--- src/rtl/lsu_pkg.sv ---
// Shared types for the load/store unit: FSM states, access codes and memory geometry.
package lsu_pkg;

    localparam int MEM_AW = 20;

    typedef enum logic [1:0] {
        IDLE,
        ACC0,
        ACC1,
        RESP
    } state_e;

    // Encoded as {we, funct3} so that loads and stores that share a funct3 value stay distinct.
    typedef enum logic [3:0] {
        LB  = 4'b0000,
        LH  = 4'b0001,
        LW  = 4'b0010,
        LBU = 4'b0100,
        LHU = 4'b0101,
        SB  = 4'b1000,
        SH  = 4'b1001,
        SW  = 4'b1010
    } funct3_e;

endpackage

--- src/rtl/lsu_align.sv ---
// Combinational byte-lane logic: legality, byte enables, store-data rotation and load extraction.
module lsu_align
    import lsu_pkg::*;
(
    input  logic        we,
    input  logic [2:0]  funct3,
    input  logic [1:0]  offset,
    input  logic [31:0] wdata,
    input  logic [31:0] rd0,
    input  logic [31:0] rd1,
    output logic        illegal,
    output logic [2:0]  size,
    output logic [3:0]  mask0,
    output logic [3:0]  mask1,
    output logic        split,
    output logic [31:0] wdata_rot,
    output logic [31:0] rdata
);

    logic [3:0]  ones;
    logic [7:0]  lanes;
    logic [63:0] wr_wide;
    logic [63:0] rd_wide;
    logic [31:0] raw;

    // NOTE: every output gets a default before the case so no latch can be inferred.
    always_comb begin
        illegal = 1'b1;
        case ({we, funct3})
            LB, LH, LW, LBU, LHU, SB, SH, SW: illegal = 1'b0;
            default:                          illegal = 1'b1;
        endcase

        case (funct3[1:0])
            2'b00:   begin size = 3'd1; ones = 4'b0001; end
            2'b01:   begin size = 3'd2; ones = 4'b0011; end
            default: begin size = 3'd4; ones = 4'b1111; end
        endcase

        // Lanes past byte 3 spill into the next word.
        lanes = {4'b0000, ones} << offset;
        mask0 = lanes[3:0];
        mask1 = lanes[7:4];
        split = |lanes[7:4];

        wr_wide   = {wdata, wdata} << {offset, 3'b000};
        wdata_rot = wr_wide[63:32];

        rd_wide = {rd1, rd0} >> {offset, 3'b000};
        raw     = rd_wide[31:0];

        rdata = 32'h0;
        case ({we, funct3})
            LB:      rdata = {{24{raw[7]}}, raw[7:0]};
            LH:      rdata = {{16{raw[15]}}, raw[15:0]};
            LW:      rdata = raw;
            LBU:     rdata = {24'h0, raw[7:0]};
            LHU:     rdata = {16'h0, raw[15:0]};
            default: rdata = 32'h0;
        endcase
    end

endmodule

--- src/rtl/load_store_unit.sv ---
// RV32I load/store unit: one request at a time, misaligned accesses split over two word cycles.
module load_store_unit
    import lsu_pkg::*;
#(
    parameter int ADDR_W = MEM_AW
) (
    input  logic              clk,
    input  logic              rst,
    input  logic              req_valid,
    output logic              req_ready,
    input  logic              req_we,
    input  logic [2:0]        req_funct3,
    input  logic [31:0]       req_addr,
    input  logic [31:0]       req_wdata,
    output logic              rsp_valid,
    output logic [31:0]       rsp_rdata,
    output logic              rsp_err,
    output logic              mem_cs,
    output logic              mem_wr,
    output logic [3:0]        mem_mask,
    output logic [ADDR_W-1:0] mem_addr,
    output logic [31:0]       mem_data_wr,
    input  logic [31:0]       mem_data_rd
);

    state_e state, state_next;

    logic              we_q, err_q;
    logic [2:0]        funct3_q;
    logic [1:0]        offset_q;
    logic [ADDR_W-1:0] word_q;
    logic [31:0]       wrot_q, rd0_q, rd1_q;

    logic              accept, fault;
    logic              we_d;
    logic [2:0]        funct3_d;
    logic [1:0]        offset_d;
    logic [ADDR_W-1:0] word_d;
    logic [31:0]       wrot_d;
    logic [32:0]       last_byte;

    logic              illegal, split;
    logic [2:0]        size;
    logic [3:0]        mask0, mask1;
    logic [31:0]       wdata_rot, load_data;

    logic              cs_d, wr_d;
    logic [3:0]        mask_d;
    logic [ADDR_W-1:0] addr_d;
    logic [31:0]       data_d;

    assign req_ready = (state == IDLE) && !rst;
    assign accept    = req_valid && req_ready;

    // While accepting, the request itself feeds the align logic so ACC0 bus values can be registered.
    assign we_d      = accept ? req_we : we_q;
    assign funct3_d  = accept ? req_funct3 : funct3_q;
    assign offset_d  = accept ? req_addr[1:0] : offset_q;
    assign word_d    = accept ? req_addr[ADDR_W+1:2] : word_q;
    assign wrot_d    = accept ? wdata_rot : wrot_q;
    assign last_byte = {1'b0, req_addr} + {30'h0, size} - 33'd1;
    assign fault     = illegal || (|(last_byte >> (ADDR_W + 2)));

    lsu_align u_align (
        .we        (we_d),
        .funct3    (funct3_d),
        .offset    (offset_d),
        .wdata     (req_wdata),
        .rd0       (rd0_q),
        .rd1       (rd1_q),
        .illegal   (illegal),
        .size      (size),
        .mask0     (mask0),
        .mask1     (mask1),
        .split     (split),
        .wdata_rot (wdata_rot),
        .rdata     (load_data)
    );

    always_ff @(posedge clk) begin
        if (rst) state <= IDLE;
        else     state <= state_next;
    end

    always_comb begin
        state_next = state;
        case (state)
            IDLE:    if (accept) state_next = fault ? RESP : ACC0;
            ACC0:    state_next = split ? ACC1 : RESP;
            ACC1:    state_next = RESP;
            RESP:    state_next = IDLE;
            default: state_next = IDLE;
        endcase
    end

    // Bus values are decoded from the upcoming state so the registered outputs line up with it.
    always_comb begin
        cs_d   = 1'b1;
        wr_d   = 1'b1;
        mask_d = 4'b0000;
        addr_d = '0;
        data_d = 32'h0;
        case (state_next)
            ACC0: begin
                cs_d   = 1'b0;
                wr_d   = !we_d;
                mask_d = mask0;
                addr_d = word_d;
                data_d = wrot_d;
            end
            ACC1: begin
                cs_d   = 1'b0;
                wr_d   = !we_d;
                mask_d = mask1;
                addr_d = word_d + ADDR_W'(1);
                data_d = wrot_d;
            end
            default: ;
        endcase

        rsp_valid = (state == RESP);
        rsp_err   = (state == RESP) && err_q;
        rsp_rdata = ((state == RESP) && !err_q && !we_q) ? load_data : 32'h0;
    end

    // NOTE: sequential state uses non-blocking assignments so every register samples pre-edge values.
    always_ff @(posedge clk) begin
        if (rst) begin
            mem_cs      <= 1'b1;
            mem_wr      <= 1'b1;
            mem_mask    <= 4'b0000;
            mem_addr    <= '0;
            mem_data_wr <= 32'h0;
            we_q        <= 1'b0;
            err_q       <= 1'b0;
            funct3_q    <= 3'b000;
            offset_q    <= 2'b00;
            word_q      <= '0;
            wrot_q      <= 32'h0;
            rd0_q       <= 32'h0;
            rd1_q       <= 32'h0;
        end else begin
            mem_cs      <= cs_d;
            mem_wr      <= wr_d;
            mem_mask    <= mask_d;
            mem_addr    <= addr_d;
            mem_data_wr <= data_d;
            if (accept) begin
                we_q     <= req_we;
                err_q    <= fault;
                funct3_q <= req_funct3;
                offset_q <= req_addr[1:0];
                word_q   <= req_addr[ADDR_W+1:2];
                wrot_q   <= wdata_rot;
            end
            if (state == ACC0) rd0_q <= mem_data_rd;
            if (state == ACC1) rd1_q <= mem_data_rd;
        end
    end

endmodule

--- config.mk ---
export PLATFORM = asap7
export DESIGN_NAME = load_store_unit
export DESIGN_NICKNAME = d
export VERILOG_FILES = /design/src/rtl/lsu_pkg.sv /design/src/rtl/lsu_align.sv /design/src/rtl/load_store_unit.sv
export SDC_FILE = /design/constraint.sdc
export NUM_CORES = 1
export LEC_CHECK = 0
export ABC_AREA = 1
export BUFFER_PORTS_ARGS = -buffer_cell BUFx2_ASAP7_75t_R
export CAP_MARGIN = 20
export CORE_MARGIN = 0.75
export CORE_UTILIZATION = 30
export CORNER = BC
export DETAILED_ROUTE_END_ITERATION = 8
export PLACE_DENSITY = 0.57
export SETUP_SLACK_MARGIN = 5.0
export SLEW_MARGIN = 25
export SYNTH_ARGS = -nofsm -noshare
export SYNTH_HDL_FRONTEND = slang
export SYNTH_HIERARCHICAL = 1
export SYNTH_MINIMUM_KEEP_SIZE = 0
export SYNTH_SLANG_ARGS = --single-unit
--- constraint.sdc ---
# times in ps, capacitances in fF
create_clock -name clk -period 490 [get_ports clk]
set_input_delay 98 -clock clk [delete_from_list [all_inputs] [get_ports clk]]
set_output_delay 98 -clock clk [all_outputs]
set_load 0.5 [all_outputs]
==> results of run 1 <==
[worst paths after layout]
check,depth (start not counted),to,start,slack [ps]
max,14,rsp_rdata[21],state[1],15
min,2,mem_data_wr[21],wrot_q[21],46
max reg2reg,22,mem_data_wr[8],state[1],49
min reg2reg,2,mem_data_wr[21],wrot_q[21],46
[repair_timing]
action                                 CTS  global route
endpoints found under the hold margin    0             0
gates resized for setup                  4            12
hold buffers                             0             0
setup endpoints to repair               25            31
pin swaps                                0             1
setup buffers                            0             8
[cells in the final DEF, fill, tap and decap left out, types with 6 or more instances in the layout]
| master | n |
|---|---|
| AND2x2 | 103 |
| NAND3x1 | 31 |
| BUFx3 | 40 |
| OA21x2 | 144 |
| XNOR2x2 | 11 |
| BUFx6f | 8 |
| BUFx2 | 195 |
| BUFx16f | 16 |
| AO21x1 | 133 |
| XOR2x2 | 28 |
| NAND2x2 | 17 |
| NOR2x1 | 256 |
| DFFHQNx1 | 173 |
| OAI21x1 | 90 |
| NOR3x1 | 7 |
| AND2x4 | 20 |
| AND3x1 | 24 |
| INVx1 | 199 |
| AOI21x1 | 86 |
| OR2x2 | 8 |
| AOI22x1 | 6 |
| NAND2x1 | 133 |
| NOR2x2 | 27 |
[power groups by stage]
stage               clock network [W]  registers, W  logic [W]
detailed placement                  0      0.000672   0.000734
floorplan                           0      0.000668   0.000643
finish                       0.000654      0.000654   0.000742
global route                 0.000680      0.000656   0.000779
CTS                          0.000664      0.000655   0.000736
global placement                    0      0.000672   0.000731
[state kept, by name, indices dropped and copies added (netlist names)]
register,flops
we_q,1
wrot_q,32
funct3_q,3
mem_cs,1
mem_wr,1
state,2
offset_q,2
mem_data_wr,32
mem_addr,20
rd1_q,24
mem_mask,4
rd0_q,32
word_q,20
err_q,1
[per-layer routing]
| metal | up-vias | global-route usage [%] | part of all wire (%) |
|---|---|---|---|
| M2 | 7149 | 18.6 | 44 |
| M6 | 0 | 0 | 0 |
| M4 | 124 | 1.94 | 7.0 |
| M5 | 0 | 2.14 | 3.7 |
| M1 | 5448 | - | - |
| M3 | 561 | 14.3 | 46 |
| M7 | - | 0 | 0 |
[cell type report]
cell class	instances	area, sq um	share of cell area, %
Tap cell	184	5.37	2.52
Tie cell	1	0.0437	0.0206
Timing Repair Buffer	248	19.8	9.31
Clock inverter	13	2.38	1.12
Clock buffer	19	5.98	2.81
Multi-Input combinational cell	1143	119	55.8
Inverter	208	9.33	4.39
Sequential cell	175	51.1	24.0
[stage by stage]
step / setup TNS, ps / instance area (sq um)
floorplan: -837 / 189
global placement: 0 / 203
detailed placement: 0 / 203
CTS: 0 / 212
global route: 0 / 213
finish: 0 / 213
[worst max-delay path: stages (launching register included)]
cell and delay, ps:
DFFHQNx2 48, NAND2x2 17, NOR2x2 12, NAND2x2 11
INVx2 14, BUFx10 25, AO21x2 33, BUFx6f 22
BUFx10 27, NAND2x1 22, AOI21x1 12, OAI21x1 13
NAND3x1 8, AND2x2 15, BUFx2 14
==> impl_metrics.yaml, run 1 <==
power_and_ir_drop:
  p_comb_share_pct: 36.2
  power_w: 0.00205
  clkPwrFrac_pct: 31.9
  switching_share_pct: 35.8
  seqPwrFrac_pct: 31.9
  total_leakage_power_nw: 138
  cell_internal_pwr_w: 0.00132
  power_density_nw_per_um2: 9640
  p_sw_w: 0.000733
  ir_drop_mv: 4.10
final_layout:
  nFillCells: 3042
  syn2layout_area_growth_pct: 12.6
  final_core_util_pct: 34.2
  diodes: 0
  drive_above_1_share_pct: 36.5
  final_cells: 1991
  nets: 1897
routing:
  finalWirelength_mm: 4.41
  m2Wirelength_mm: 1.92
  post_drt_wl_per_cell_microns: 2.21
  firstDrtPassIters: 4
  ant_nets: 0
  via_per_inst: 6.67
  wl_m3_mm: 2.02
  wl_m4_microns: 309
  vias: 13300
  drt_iter0_drc: 188
  drc: 0
clock_tree:
  cts_made_buffers: 17
  clock_sinks: 175
  cts_root_buf: "BUFx8"
  cts_tree: "done"
  clk_pin_slew_ps: 11
  h-tree-depth: 4
  clk_latency_ps: 62
  clk_path_buf_depth: 2
setup_path:
  critPathCaptureType: "output pin"
  cp-start-kind: "register"
  timing_worst_setup_path_type: "reg -> out"
  path_max_fanout: 42
  crit_required_ps: 392
  critical_path_arrival_ps: 377
grt:
  grt_pass1_vias: 12300
  grt_max_degree: 82
  grt_usage_pct: 7.57
  grt_pass1_wl_mm: 6.69
  overflow: 0
timing:
  post-route-min-period_ps: 475
  rsz0062_at_grt: "true"
  report.final.hold_viol_count: 0
  skew_ps: 5.96
  period_share_pct: 97.0
  hold_slack_ps: 46.3
  setup_ws_ps: 14.6
  maxSlewViolCount: 0
  relSlewSlack_pct: 35.2
  setup_viol: 0
  fmax_mhz: 2100
  worst_pin_slew_ps: 207
floorplan:
  io_pins: 196
  rows: 92
  start_util_pct: 30.4
  coreArea_sq_um: 622
  fp.dieW_microns: 26.6
  die-area_sq_um: 707
  die_h_microns: 26.6
status:
  outcome: "finished, final reports clean"
place:
  gp_congestion: 0.559
  dp_hpwl_mm: 3.51
  dpl.cell_count: 1951
  dp_slack_ps: 3.05
  numPortBuffers: 195
logic_synthesis:
  syn_avg_cell_area_sq_um: 0.115
  syn-cell-area_sq_um: 189
  yosysWarningCount: 33
  syn_inst: 1644
  synth_fp_nets: 1747
flow_run:
  cap_violations: 0
hold_path:
  hp-class: "reg -> reg"
Note: power is estimated with default switching activity, not from simulation.
==> run 2: changes to the inputs <==
- BUFFER_PORTS_ARGS: -buffer_cell BUFx2_ASAP7_75t_R -> -buffer_cell BUFx4_ASAP7_75t_R
==> run 2 against run 1 <==
Die area unchanged. Final area up 2.7%. Via count up 0.37%. Non-clock buffer count down 7. Sequential cell count unchanged. Register-to-register slack better by 15 ps. Hold slack worse by 0.78 ps. Total power down 0.14%. Largest power group unchanged.
==> impl_metrics.yaml, run 2 (same netlist as run 1, synthesis figures left out) <==
timing:
  setup_viol: 0
  rsz0062_at_grt: "false"
  relSlewSlack_pct: 43.1
  maxSlewViolCount: 0
  report.final.hold_viol_count: 0
  skew_ps: 5.66
  fin_setup_tns_ps: 0
  fmax_mhz: 2140
  hold_slack_ps: 45.5
  worst_pin_slew_ps: 182
  period_share_pct: 95.4
  post-route-min-period_ps: 468
power_and_ir_drop:
  total_leakage_power_nw: 144
  switching_share_pct: 36.3
  p_sw_w: 0.000744
  ir_drop_mv: 3.92
  power_density_nw_per_um2: 9370
  p_comb_share_pct: 37.4
  seqPwrFrac_pct: 31.9
  cell_internal_pwr_w: 0.00130
  clkPwrFrac_pct: 30.7
final_layout:
  multi_input_area_sq_um: 119
  seq_area_sq_um: 51.1
  final_cell_mix: "NOR2x1, INVx1, BUFx4"
  final_core_util_pct: 35.1
  diodes: 0
  drive_above_1_share_pct: 36.6
  final_cells: 1984
  final_common_cell: "NOR2x1"
  largestRegisters: "mem_data_wr (32), rd0_q (32), wrot_q (32)"
  nFillCells: 2951
  syn2layout_area_growth_pct: 15.7
  nets: 1890
  fin_area_sq_um: 219
floorplan:
  rows: 92
  io_pins: 196
  coreArea_sq_um: 622
  start_util_pct: 30.4
  die_h_microns: 26.6
  die-area_sq_um: 707
  fp.dieW_microns: 26.6
setup_path:
  cp-start-kind: "register"
  crit_path_frequent_cell: "NAND2x2"
  timing_worst_setup_path_type: "reg -> out"
  cpPeakStageDelay_ps: 46
  path_max_fanout: 43
  critical_path_arrival_ps: 370
  critPathCaptureType: "output pin"
  path_cells: "NAND2x2 -> NOR2x2 -> NAND2x2 -> INVx3 -> BUFx12f -> AO21x2 -> INVx4 -> BUFx12f -> NAND2x2 -> AOI21x1 -> OAI21x1 -> NAND3x2 -> AND2x2 -> BUFx4"
  critPathSlowestCell: "DFFHQNx2"
  crit_required_ps: 392
clock_tree:
  clock_sinks: 175
  cts_made_buffers: 17
  cts_root_buf: "BUFx8"
  clk_latency_ps: 63
  h-tree-depth: 4
  ctsHoldBuffers: 0
  clk_pin_slew_ps: 12
  clk_path_buf_depth: 2
  cts_tree: "done"
routing:
  post_drt_wl_per_cell_microns: 2.25
  via_per_inst: 6.72
  finalWirelength_mm: 4.46
  m2Wirelength_mm: 2.00
  ant_nets: 0
  firstDrtPassIters: 4
  highest_layer: "M5"
  wl_m4_microns: 301
  wl_m3_mm: 2.03
  drt_iter0_drc: 265
  vias: 13300
  drc: 0
grt:
  grt_pass1_vias: 12300
  overflow: 0
  grt_usage_pct: 7.69
  grt_max_degree: 82
  grt_pass1_wl_mm: 6.78
status:
  outcome: "finished, final reports clean"
hold_path:
  hp-class: "reg -> reg"
place:
  numPortBuffers: 195
  gp_congestion: 0.573
  post_dp_cell_area_sq_um: 209
  dp_hpwl_mm: 3.56
  dpl.cell_count: 1946
flow_run:
  cap_violations: 0
## run 2: power by group through the flow
stage	combinational [W]	sequential [W]	clock, W
4_1_cts	0.000761	0.000654	0.000639
6_report	0.000765	0.000654	0.000629
5_1_grt	0.000802	0.000655	0.000659
3_5_place_dp	0.000756	0.000672	0
2_1_floorplan	0.000643	0.000668	0
3_3_place_gp	0.000752	0.000672	0
## run 2: cell type report
type | count | share of cell area, %
clock buffer | 17 | 2.43
clock inverter | 15 | 1.43
inverter | 208 | 4.25
multi-input combinational | 1143 | 54.5
sequential | 175 | 23.4
tap | 184 | 2.45
tie | 1 | 0.0200
timing repair buffer | 241 | 11.6
## run 2: routing by layer
layer | global-route usage, % | vias to the layer above
M5 | 1.93 | 0
M3 | 14.4 | 558
M1 | - | 5434
M4 | 1.99 | 129
M6 | 0 | 0
M7 | 0 | -
M2 | 19.3 | 7210
## run 2: per-stage QoR
step                power [W]  setup slack, ps
floorplan             0.00131            -20.9
global placement      0.00142             9.55
detailed placement    0.00143             5.97
CTS                   0.00205             11.5
global route          0.00212             7.13
finish                0.00205             22.4
## run 2: worst paths after layout
check                  start         endpoint  slack [ps]  depth (start not counted)
setup reg to reg    state[1]   mem_data_wr[5]          64                         24
setup / recovery    state[1]    rsp_rdata[26]          22                         14
hold reg to reg   wrot_q[30]  mem_data_wr[30]          45                          2
hold / removal    wrot_q[30]  mem_data_wr[30]          45                          2
## run 2: timing repair
| action | in CTS | in global routing |
|---|---|---|
| endpoints found under the setup margin | 30 | 26 |
| setup buffers | 2 | 4 |
| endpoints found under the hold margin | 0 | 0 |
| pin swaps | 1 | 1 |
| gates cloned | 0 | 0 |
| resized for setup | 4 | 14 |
## run 2: critical path, delay by kind of cell, from the launching register on
kind / cells / cell delay [ps]
AO/OA/AOI/OAI: 3 / 56
buffers and inverters: 5 / 87
flip-flops: 1 / 46
AND/OR/NAND/NOR: 6 / 87
==> run 3: changes to the inputs <==
- RECOVER_POWER: default -> 100
==> run 3 against run 2 <==
Count of clock-buffer cells in the layout unchanged. Sequential power hardly changed. Non-clock buffer count is the same. Hold slack gained 0.12 ps. Wire length is 0.36% higher. Sequential cell count stayed put. Final area decreased by 0.43%. Sequential share of layout area grew 0.10 points. Critical path type unchanged. Critical endpoint unchanged.
==> impl_metrics.yaml, run 3 (same netlist as run 1, synthesis figures left out) <==
setup_path:
  crit_required_ps: 392
  reg2reg_slack_ps: 31
  critical_path_arrival_ps: 378
  path_cells: "NAND2x2 -> NOR2x1 -> NAND2x2 -> INVx3 -> BUFx12f -> AO21x2 -> INVx4 -> BUFx12f -> NAND2x2 -> AOI21x1 -> OAI21x1 -> NAND3x2 -> AND2x2 -> BUFx4"
  cp-start-kind: "register"
  r2r-start: "state[1]"
  path_max_fanout: 43
  critPathSlowestCell: "DFFHQNx2"
  timing_worst_setup_path_type: "reg -> out"
  critPathCaptureType: "output pin"
  crit_path_frequent_cell: "NAND2x2"
  r2r_end: "mem_data_wr[8]"
  rr_worst_depth: 24
  cpPeakStageDelay_ps: 46
routing:
  ant_nets: 0
  vias: 13400
  wl_m3_mm: 2.04
  finalWirelength_mm: 4.48
  firstDrtPassIters: 4
  drc: 0
  m2Wirelength_mm: 2.00
  post_drt_wl_per_cell_microns: 2.26
  drt_iter0_drc: 264
  via_per_inst: 6.75
  wl_m4_microns: 302
clock_tree:
  cts_root_buf: "BUFx8"
  h-tree-depth: 4
  cts_tree: "done"
  clk_latency_ps: 62
  clk_path_buf_depth: 2
  clk_pin_slew_ps: 12
  cts_made_buffers: 17
  clock_sinks: 175
power_and_ir_drop:
  switching_share_pct: 36.4
  cell_internal_pwr_w: 0.00130
  p_sw_w: 0.000742
  p_comb_share_pct: 37.1
  seqPwrFrac_pct: 32.0
  power_density_nw_per_um2: 9370
  power_w: 0.00204
  clkPwrFrac_pct: 30.9
  ir_drop_mv: 3.92
  total_leakage_power_nw: 143
final_layout:
  nets: 1890
  final_cells: 1984
  drive_above_1_share_pct: 36.1
  diodes: 0
  syn2layout_area_growth_pct: 15.2
  final_cell_mix: "NOR2x1, INVx1, BUFx4"
  largestRegisters: "mem_data_wr (32), rd0_q (32), wrot_q (32)"
  final_common_cell: "NOR2x1"
timing:
  relSlewSlack_pct: 10.8
  period_share_pct: 97.1
  hold_slack_ps: 45.6
  maxSlewViolCount: 0
  report.final.hold_viol_count: 0
  worst_pin_slew_ps: 285
  setup_ws_ps: 14.2
  setup_viol: 0
  skew_ps: 6.37
  fin_setup_tns_ps: 0
  rsz0062_at_grt: "false"
  fmax_mhz: 2100
  post-route-min-period_ps: 476
grt:
  grt_pass1_wl_mm: 6.78
  grt_max_degree: 82
  grt_pass1_vias: 12300
  overflow: 0
  grt_usage_pct: 7.69
flow_run:
  cap_violations: 0
floorplan:
  die_h_microns: 26.6
  io_pins: 196
  coreArea_sq_um: 622
  die-area_sq_um: 707
  rows: 92
  fp.dieW_microns: 26.6
  start_util_pct: 30.4
place:
  dp_hpwl_mm: 3.56
  dpl.cell_count: 1946
  numPortBuffers: 195
  dp_slack_ps: 5.97
  gp_congestion: 0.573
hold_path:
  min_to: "mem_data_wr[30]"
  hold-path-cell-count: 2
  holdCritStartpoint: "wrot_q[30]"
  hp-class: "reg -> reg"
status:
  outcome: "finished, final reports clean"
run 3: cell count changes in the layout (fill, tap and decap cells not counted):
cell,delta
NAND2x1,+4
BUFx6f,-6
NOR2x2,-1
INVx3,-1
BUFx2,+15
INVx1,+3
NOR2x1,+1
INVx2,-2
NAND2x2,-4
AO21x1,+1
AO21x2,-1
BUFx3,-9
run 3: worst max-delay path by stage:
stage / startpoint / end / slack, ps / cells past startpoint
after floorplan: rst / mem_mask[1] / -21 / 26
after global placement: rst / mem_addr[17] / 10 / 24
after detailed placement: rst / mem_addr[17] / 6 / 24
after CTS: state[1] / rsp_rdata[30] / 12 / 15
after global routing: state[1] / rsp_rdata[16] / 4 / 15
final: state[1] / rsp_rdata[26] / 14 / 14
run 3: what timing repair did:
action	CTS	global route
setup endpoints to repair	30	26
hold buffers	0	0
gates resized for setup	4	14
pin swaps	1	1
hold endpoints to repair	0	0
setup buffers	2	4
run 3: area by class of cell:
cell class,count,area [sq um]
clock buffers,17,5.31
clock inverters,15,3.13
fillers,2956,405
inverters,208,9.24
multi-input cells,1143,119
flip-flops and latches,175,51.1
well taps,184,5.37
tie cells,1,0.0437
repair buffers,241,24.7
run 3: power by group through the flow:
stage	combinational (W)	clock, W	sequential [W]
floorplan	0.000643	0	0.000668
global placement	0.000752	0	0.000672
detailed placement	0.000756	0	0.000672
CTS	0.000761	0.000639	0.000654
global route	0.000794	0.000659	0.000655
finish	0.000757	0.000630	0.000653
run 3: metrics by stage:
step,utilization [%],area [sq um]
final,35.0,218
after detailed placement,33.6,209
after global placement,33.6,209
after CTS,35.0,218
after floorplan,-,189
after global routing,35.0,218
run 3: per-layer routing:
metal / track usage, % / vias up / part of all wire (%)
M5: 1.93 / 0 / 3.1
M2: 19.3 / 7295 / 45
M4: 1.99 / 126 / 6.7
M7: 0 / - / 0
M1: - / 5434 / -
M6: 0 / 0 / 0
M3: 14.4 / 533 / 45
run 3: critical path: cells and delay by family, from the launching register on:
kind / cells / cell delay (ps)
DFF: 1 / 46
and+or+nand+nor: 6 / 91
buffers and inverters: 5 / 86
AOI/OAI and AO/OA: 3 / 56
